$ cat config.mk
export PLATFORM = ihp-sg13g2
export DESIGN_NAME = fifo_mac_consumer
export DESIGN_NICKNAME = d
export VERILOG_FILES = /design/src/rtl/fifo_mac_consumer.sv
export SDC_FILE = /design/constraint.sdc
export NUM_CORES = 1
export LEC_CHECK = 0
export BUFFER_PORTS_ARGS = -buffer_cell sg13g2_buf_2
export CAP_MARGIN = 5
export CORE_MARGIN = 35
export CORE_UTILIZATION = 55
export DETAILED_ROUTE_END_ITERATION = 10
export GPL_TIMING_DRIVEN = 0
export PLACE_DENSITY_LB_ADDON = 0.05
export SYNTH_ARGS = -nofsm -noshare
export SYNTH_HDL_FRONTEND = slang
export SYNTH_SLANG_ARGS = --single-unit
export TNS_END_PERCENT = 10
$ cat constraint.sdc
create_clock -name clk -period 4 [get_ports clk]
set_input_delay 0.4 -clock clk [delete_from_list [all_inputs] [get_ports clk]]
set_output_delay 0.4 -clock clk [all_outputs]
set_load 0.005 [all_outputs]
$ cat src/rtl/fifo_mac_consumer.sv
// Pops LEN operand pairs from two lock-stepped FIFOs, multiplies each pair and
// accumulates the products; one-cycle done pulse at the end of a run.
module fifo_mac_consumer #(
  parameter int DATA_WIDTH = 8,
  parameter int LEN        = 8,
  parameter int ACC_WIDTH  = 24
) (
  input  logic                  clk,
  input  logic                  rst_n,
  input  logic                  start,
  input  logic                  a_empty,
  input  logic                  b_empty,
  input  logic [DATA_WIDTH-1:0] a_data,
  input  logic [DATA_WIDTH-1:0] b_data,
  output logic                  a_rden,
  output logic                  b_rden,
  output logic                  busy,
  output logic                  done,
  output logic [ACC_WIDTH-1:0]  acc
);

  // state | meaning
  // IDLE  | waiting for start; acc holds the last result
  // RUN   | issuing reads while both FIFOs have data
  // DRAIN | all reads issued, waiting for the pipeline to accumulate
  // DONE  | one-cycle completion pulse
  localparam logic [1:0] IDLE  = 2'd0;
  localparam logic [1:0] RUN   = 2'd1;
  localparam logic [1:0] DRAIN = 2'd2;
  localparam logic [1:0] DONE  = 2'd3;

  localparam int CNT_W = $clog2(LEN + 1);
  localparam logic [CNT_W-1:0] LEN_C  = CNT_W'(LEN);
  localparam logic [CNT_W-1:0] LEN_M1 = CNT_W'(LEN - 1);
  localparam logic [CNT_W-1:0] ONE    = CNT_W'(1);

  logic [1:0]              state;
  logic [CNT_W-1:0]        issue_cnt;
  logic [CNT_W-1:0]        acc_cnt;
  logic                    rd_v;
  logic                    prod_v;
  logic [2*DATA_WIDTH-1:0] prod;
  logic                    rden;

  // rst_n gates the read strobe so a mid-run reset stops popping immediately.
  assign rden   = rst_n & (state == RUN) & ~a_empty & ~b_empty & (issue_cnt < LEN_C);
  assign a_rden = rden;
  assign b_rden = rden;
  assign busy   = (state == RUN) | (state == DRAIN);
  assign done   = (state == DONE);

  always_ff @(posedge clk) begin
    if (!rst_n) begin
      state     <= IDLE;
      issue_cnt <= '0;
      acc_cnt   <= '0;
      rd_v      <= 1'b0;
      prod_v    <= 1'b0;
      prod      <= '0;
      acc       <= '0;
    end else begin
      rd_v   <= rden;
      prod_v <= rd_v;
      if (rd_v)
        prod <= {{DATA_WIDTH{1'b0}}, a_data} * {{DATA_WIDTH{1'b0}}, b_data};
      if (rden)
        issue_cnt <= issue_cnt + ONE;
      if (prod_v) begin
        acc     <= acc + ACC_WIDTH'(prod);
        acc_cnt <= acc_cnt + ONE;
      end

      case (state)
        IDLE: begin
          if (start) begin
            acc       <= '0;
            issue_cnt <= '0;
            acc_cnt   <= '0;
            state     <= RUN;
          end
        end
        RUN: begin
          if (rden && (issue_cnt == LEN_M1))
            state <= DRAIN;
        end
        DRAIN: begin
          if (prod_v && (acc_cnt == LEN_M1))
            state <= DONE;
        end
        DONE:    state <= IDLE;
        default: state <= IDLE;
      endcase
    end
  end

endmodule

-- After elaboration in Yosys (flattened, before gate mapping)
Index checks and enable logic that the tools add are counted.
- word-level logic and storage cells: 44
- memory bits (writable): 0
- bits in latches: 0
- flip-flop bits (word level): 52
- ROM bits: 0
- memories kept: 0
- input port bits: 21
- output and inout bits: 28
- bitwise logic cells: 7
- $mul: 1
- muxes and demuxes: 13
- $lt $le $gt $ge: 1
- reductions and logical operators: 4
- equality and inequality tests: 8
- add/subtract/negate cells: 3
- div/mod/pow operators: 0
- shift operators: 0
- operators with widths (operator ; number):
    2-to-1 mux 24 bit ; 3
    adder 24 x 16 -> 24 bit ; 1
    2-to-1 mux 4 bit ; 6
    multiplier 8 x 8 -> 16 bit ; 1
    adder 4 x 1 -> 4 bit (second input constant) ; 2
    == test 4 x 3 -> 1 bit (second input constant) ; 2
    one-hot mux 2 bit (4 select lines) ; 1
    2-to-1 mux 2 bit ; 3
    AND 1 bit ; 4
    == test 2 bit (second input constant) ; 2
    < comparator 4 bit (second input constant) ; 1
    != test 2 x 1 -> 1 bit (second input constant) ; 2
    AND reduction 3 bit ; 1
    == test 2 x 1 -> 1 bit (second input constant) ; 1
    logical AND 1 bit ; 2
    zero test 2 bit ; 1
    != test 2 bit (second input constant) ; 1
    NOT 1 bit ; 2
    OR 1 bit ; 1

-- Longest topological paths before layout
Gate-level depths: netlist (run 1).
- depth after elaboration: 8
- depth in mapped cells: 19
- depth with buffers taken out: 15

-- Worst setup path after synthesis (run 1)
Ideal clock, no wire load.
- kind: input to register
- start point: input port a_data[4]
- end point: register prod[13]
- required time: 3872 ps
- arrival: 2738 ps
- slack: 1134 ps
- setup time: 128 ps
- path buffers: 3
- stages: 18
- cell sequence: buf_1 > nand2_1 > xnor2_1 > xnor2_1 > xnor2_1 > xor2_1 > and2_1 > buf_1 > nand3_1 > a221oi_1 > o21ai_1 > buf_4 > nor3_2 > nor3_2 > a221oi_1 > or3_2 > mux2_1 > o21ai_1
- cells in the longest elaborated chain, start to end: 1
- RTL lines (element ; RTL line ; source):
    from (decl) ; 13 ; input logic [DATA_WIDTH-1:0] a_data,
    multiplier 8 x 8 -> 16 bit ; 65 ; prod <= {{DATA_WIDTH{1'b0}}, a_data} * {{DATA_WIDTH{1'b0}}, b_data};
    to (signal assigned) ; 65 ;
    to (decl) ; 42 ; logic [2*DATA_WIDTH-1:0] prod;
Every way passes these cells.
A chain may end at the register's enable or synchronous reset.

-- Worst setup path in the final report (run 1)
- start point: input port a_data[2]
- end point: register prod[13]
The elaborated chain is that of the path after synthesis.

==> results.yml, run 1 <==
floorplan:
  fp-row-count: 35
  start_util: 0.5754
  die-height_um: 208.1
  dieArea_um2: 43300
  core_um2: 18230
  dieWidth_um: 208.1
  io_pins: 49
  nWellTaps: 0
yosys:
  synth.cell_area_um2: 10490
  yosysMostFrequentCell: "nand2_1"
  synthTopCellsByCount: "nand2_1 (124), nor2_1 (96), xnor2_1 (82), o21ai_1 (71), buf_1 (55)"
  ys_seq_elements: 52
  yosysWarnings: 1
  synth_top_area_cell: "dfrbpq_1"
  avgSynthCellArea_um2: 12.15
  synth_cells: 863
  yosysTopAreaCellShare: 0.2429
  synthTopCellsByArea: "dfrbpq_1 (24%), xnor2_1 (11%), nand2_1 (8.6%)"
  synthDistinctLibCells: 34
  ys_seq_area_frac: 0.2429
  synth_flop_cell: "dfrbpq_1"
grt:
  overflow: 0
  track_usage: 0.06496
  antenna_found_initial: 0
  first_global_vias: 5806
  grt_max_degree: 9
  grt_pass1_wl_mm: 34.23
clock_tree:
  clk_pin_slew_worst_paths_ps: 50
  cts-htree-levels: 3
  cts-resized-gates: 0
  cts-root-buf: "buf_4"
  cts_hold_buffers: 0
  numCtsBuffers: 9
  cts_setup_buffers: 0
  cts_tree: "built"
  cts_num_sinks: 52
  insertion_delay_ps: 230
  cts_max_path_buffers: 2
flow_run:
  drv_cap: 0
timing:
  fmax_mhz: 298.9
  setup_viol: 0
  slew-limit-headroom: 0.8614
  fin_worst_skew_ps: 4.674
  fanout_violations: 0
  tightest_slew_ps: 347.5
  fin_setup_tns_ps: 0
  report.final.slew_viol_count: 0
  final.period_utilization: 0.8365
  rsz0062_at_grt: "no"
  period_needed_ps: 3346
  final_hold_viol_count: 0
  fin_hold_ws_ps: 307.9
hold_path:
  holdPathStages: 2
  hp-class: "reg2reg"
detailed_routing:
  wl_per_cell_um: 21.29
  routed_wl_mm: 21.17
  metal2_length_mm: 11.29
  dr.max_layer_used: "Metal5"
  initialDrtViolationCount: 377
  drcViolationCount: 0
  ant_nets: 0
  firstDrtPassIters: 5
  drt-vias-per-instance: 5.995
  wl_metal4_um: 869
  via_count: 5959
  wl_metal3_mm: 8.992
placed_design:
  port_buffers: 38
  dp_hpwl_mm: 17.76
  gp_congestion: 0.5096
power_and_ir_drop:
  leakagePower_nw: 457.8
  switching_share: 0.3138
  p_int_mw: 1.046
  power_frac_seq: 0.468
  clkPwrFrac: 0.128
  powerDensity_nw_per_um2: 131.9
  p_total_mw: 1.525
  combPwrFrac: 0.404
  p_sw_uw: 478.5
  vdd_drop_max_mv: 2.157
setup_path:
  path_class: "in2reg"
  slowest_delay_ps: 310
  cp-start-kind: "input pin"
  timing.critical_path.mode_cell: "xnor2_1"
  crit_fanout: 8
  crit_path_cell_trace: "buf_4, buf_4, buf_1, buf_1, buf_1, nand2_1, xnor2_1, xnor2_1, xnor2_1, xnor2_1, xnor2_1, xor2_1, a221oi_1, a221oi_1, nor2_2, a221oi_1, or3_2, mux2_1, o21ai_1"
  end_kind: "flop"
  critPathArrivalTime_ps: 3450
  cpMaxStageDelayCell: "xor2_1"
  r2r_cells: 18
  cp.required_ps: 4100
final_layout:
  num-nets-final: 1013
  antennaDiodeCount: 0
  area_growth_pct: 10.28
  drive_gt1_frac: 0.06740
status:
  status: "finished, final reports clean"
==> power groups by stage <==
| stage | Combinational, mW | Clock, mW | Sequential [mW] |
|---|---|---|---|
| 2_1_floorplan | 0.496 | 0 | 0.723 |
| 3_3_place_gp | 0.578 | 0 | 0.724 |
| 3_5_place_dp | 0.605 | 0 | 0.724 |
| 4_1_cts | 0.607 | 0.205 | 0.714 |
| 5_1_grt | 0.681 | 0.224 | 0.713 |
| 6_report | 0.616 | 0.195 | 0.714 |
==> state kept, by name (all words and copies together), names as in the netlist <==
register and cells:
prod_v 1, issue_cnt 4, rd_v 1, acc 24, state 2, prod 16
acc_cnt 4
==> through the flow <==
stage	setup slack (ps)	area [um2]	util	instances
6_report	654.0	11570	0.6345	994
5_1_grt	389.1	11570	0.6345	994
3_5_place_dp	458.4	11410	0.6262	981
3_3_place_gp	671.6	11200	0.6146	952
4_1_cts	704.1	11570	0.6345	994
2_1_floorplan	1134	10860	-	914
==> logic make-up after synthesis <==
family / count (synthesis) / synth area share
other cells: 1 / 0.0006921
flops: 52 / 0.2429
xor+xnor: 133 / 0.1841
mux: 8 / 0.01384
simple gates: 400 / 0.3215
buf+inv: 96 / 0.07007
compound gates: 173 / 0.1669
==> worst paths after layout <==
check                             startpoint            to  slack [ps]
worst min-delay path            issue_cnt[3]  issue_cnt[3]         310
worst max-delay path               a_data[2]      prod[13]         650
worst max register to register        acc[1]       acc[23]        1180
worst min register to register  issue_cnt[3]  issue_cnt[3]         310
==> critical path, delay by kind of cell <==
family | cells | cell delay (ps)
AOI/OAI and AO/OA | 4 | 590
xor gates and xnor gates | 6 | 1150
buffers and inverters | 5 | 720
muxes | 1 | 160
and+or+nand+nor | 3 | 410
==> cell type report <==
| cell class | count | area, um2 |
|---|---|---|
| plain buffers | 67 | 577.0 |
| fillers | 1018 | 6661 |
| clock buffers | 9 | 130.6 |
| flip-flops and latches | 52 | 2547 |
| repair buffers | 67 | 555.2 |
| multi-input cells | 714 | 7198 |
| inverters | 29 | 157.9 |
| tie cells | 52 | 377.4 |
| clock inverters | 4 | 21.77 |
==> layout by cell type, fill, tap and decap left out, types with 22 or more instances in the layout <==
cell / synthesis / layout
a21oi_1: 49 / 49
buf_2: 5 / 43
dfrbpq_1: 52 / 52
buf_1: 55 / 84
nor2_1: 96 / 96
xor2_1: 51 / 51
xnor2_1: 82 / 82
nand2_1: 124 / 124
nand3_1: 29 / 29
and2_1: 35 / 35
nor3_1: 22 / 22
tiehi: 1 / 52
a22oi_1: 22 / 22
o21ai_1: 71 / 71
inv_1: 29 / 33
==> routing by layer <==
metal   up-vias  global-route usage
Metal5        -                   0
Metal2     2648              0.1647
Metal3      167              0.1000
Metal1     3138                   -
Metal4        6            0.002035
No activity file was read; power rests on OpenSTA's default activity.
==> run 2: changes to the inputs <==
clock period = 3.2 ns   (was 4 ns; I/O delays follow)
==> run 2 against run 1 <==
  * Register-to-register slack lost 800 ps
  * Wire length rose by 3.0%
  * Power increased by 30%
  * Clock power increased by 25%
  * Worst setup slack got worse by 590 ps
  * Die area did not move
  * Global-route usage about the same
  * Sequential power grew 25%
  * Sequential share of layout area shrank 0.63 points
  * Cell count up 3.5%
  * Critical path depth rose by 3
  * Clock skew about the same
  * Largest cell class unchanged
==> results.yml, run 2 (same netlist as run 1, synthesis figures left out) <==
grt:
  grt_pass1_wl_mm: 34.34
  grt_max_degree: 9
  overflow: 0
  antenna_found_initial: 0
  first_global_vias: 5825
  track_usage: 0.06519
timing:
  slew-limit-headroom: 0.8614
  setup_viol: 0
  fin_worst_skew_ps: 4.689
  fmax_mhz: 319.1
  fin_setup_tns_ps: 0
  fin_hold_ws_ps: 290.3
  period_needed_ps: 3134
  final.period_utilization: 0.9794
  fanout_violations: 0
  final_hold_viol_count: 0
  tightest_slew_ps: 347.5
  report.final.slew_viol_count: 0
final_layout:
  num-nets-final: 1048
  drive_gt1_frac: 0.08358
  area_growth_pct: 13.55
  top_register: "acc"
  final_cell_mix: "nand2_1 (122), buf_1 (108), nor2_1 (96), xnor2_1 (82), o21ai_1 (71)"
  multi_input_area_um2: 7250
  reg.largest.list: "acc x24, prod x16"
  fillers: 1001
  antennaDiodeCount: 0
  largest_reg_flops: 24
  final_common_cell: "nand2_1"
  final-seq-area_um2: 2547
clock_tree:
  clk_pin_slew_worst_paths_ps: 50
  cts_tree: "built"
  numCtsBuffers: 9
  insertion_delay_ps: 230
  cts-htree-levels: 3
  cts-root-buf: "buf_4"
  cts_num_sinks: 52
  cts_hold_buffers: 0
  cts_max_path_buffers: 2
setup_path:
  crit_fanout: 8
  cp-start-kind: "input pin"
  end_kind: "flop"
  path_class: "in2reg"
  critPathArrivalTime_ps: 3240
  crit_path_cell_trace: "buf_2, buf_4, buf_1, nand2_2, buf_4, buf_1, xnor2_1, a21oi_1, o21ai_1, nand4_1, nand3_1, a221oi_1, buf_2, o21ai_1, buf_4, nor3_2, nor3_2, a221oi_1, buf_1, nor4_2, mux2_1, a21oi_1"
  cp.required_ps: 3300
  path_buf_inv: 8
  slowest_delay_ps: 240
  cpMaxStageDelayCell: "xnor2_1"
  crit_family: "buffers and inverters"
hold_path:
  hp-class: "in2reg"
power_and_ir_drop:
  p_sw_uw: 625.7
  leakagePower_nw: 440.2
  vdd_drop_max_mv: 3.203
  powerDensity_nw_per_um2: 166.4
  power_frac_seq: 0.450
  p_int_mw: 1.355
  clkPwrFrac: 0.123
  p_total_mw: 1.982
  combPwrFrac: 0.426
  switching_share: 0.3158
detailed_routing:
  via_count: 6125
  ant_nets: 0
  initialDrtViolationCount: 489
  drcViolationCount: 0
  wl_per_cell_um: 21.19
  drt-vias-per-instance: 5.952
  routed_wl_mm: 21.80
  firstDrtPassIters: 5
floorplan:
  fp-row-count: 35
  dieArea_um2: 43300
  core_um2: 18230
  start_util: 0.5754
  die-height_um: 208.1
  nWellTaps: 0
  io_pins: 49
  dieWidth_um: 208.1
flow_run:
  drv_cap: 0
placed_design:
  dp_hpwl_mm: 17.76
  port_buffers: 38
  gp_congestion: 0.5096
status:
  status: "finished, final reports clean"
-- run 2: cell count changes in the layout (fill, tap and decap cells not counted), moves of 2 or more --
cell     delta
buf_1      +24
buf_2       +8
nor3_1      -4
nand2_2     +2
buf_4       +3
nand2_1     -2
nor3_2      +4
-- run 2: per-stage QoR --
stage / std cells / setup WS (ps) / util / instance area [um2]
final: 1029 / 65.87 / 0.6534 / 11910
after global routing: 1029 / -90.67 / 0.6534 / 11910
after CTS: 997 / 17.69 / 0.6357 / 11590
after detailed placement: 981 / -261.6 / 0.6262 / 11410
after global placement: 952 / -48.40 / 0.6146 / 11200
after floorplan: 914 / 414.2 / - / 10860
-- run 2: power groups by stage --
| stage | Combinational (mW) | Sequential, mW | Clock, mW |
|---|---|---|---|
| 4_1_cts | 0.770 | 0.892 | 0.256 |
| 2_1_floorplan | 0.621 | 0.903 | 0 |
| 3_5_place_dp | 0.757 | 0.905 | 0 |
| 5_1_grt | 0.932 | 0.891 | 0.280 |
| 3_3_place_gp | 0.723 | 0.905 | 0 |
| 6_report | 0.845 | 0.893 | 0.244 |
-- run 2: layout make-up --
cell class,count,area share
multi-input cells,714,0.6089
flip-flops and latches,52,0.2139
repair buffers,102,0.07100
plain buffers,67,0.04845
tie cells,52,0.03169
inverters,29,0.01326
clock buffers,9,0.01097
clock inverters,4,0.001828
-- run 2: final timing paths --
kind	startpoint	end	slack (ps)	cells after the start
max	a_data[1]	prod[14]	70	22
min	b_empty	rd_v	290	3
max reg2reg	acc[1]	acc[23]	380	18
min reg2reg	issue_cnt[3]	issue_cnt[3]	310	2
-- run 2: what timing repair did --
action / in CTS / in global routing
resized for setup: 0 / 16
endpoints found under the setup margin: 1 / 5
pin swaps: 2 / 16
setup buffers: 3 / 32
-- run 2: worst register-to-register path, stage by stage (launching register included) --
cell      delay, ps
dfrbpq_1        230
a22oi_1         100
or3_1           170
nand3_1          60
a21oi_1         100
o21ai_1         110
buf_1           130
a221oi_1        110
o21ai_1         130
o21ai_1         180
o21ai_1         130
buf_1           140
a221oi_1         70
nor4_1          350
and4_1          230
buf_1           130
nand4_1         140
xor2_1          130
nor2_1           60
-- run 2: routing by layer --
metal / track usage / wire length (um) / up-vias
Metal1: - / - / 3209
Metal2: 0.1655 / 11560 / 2721
Metal3: 0.1002 / 9057 / 195
Metal4: 0.002035 / 1185 / 0
Metal5: 0 / 0 / -
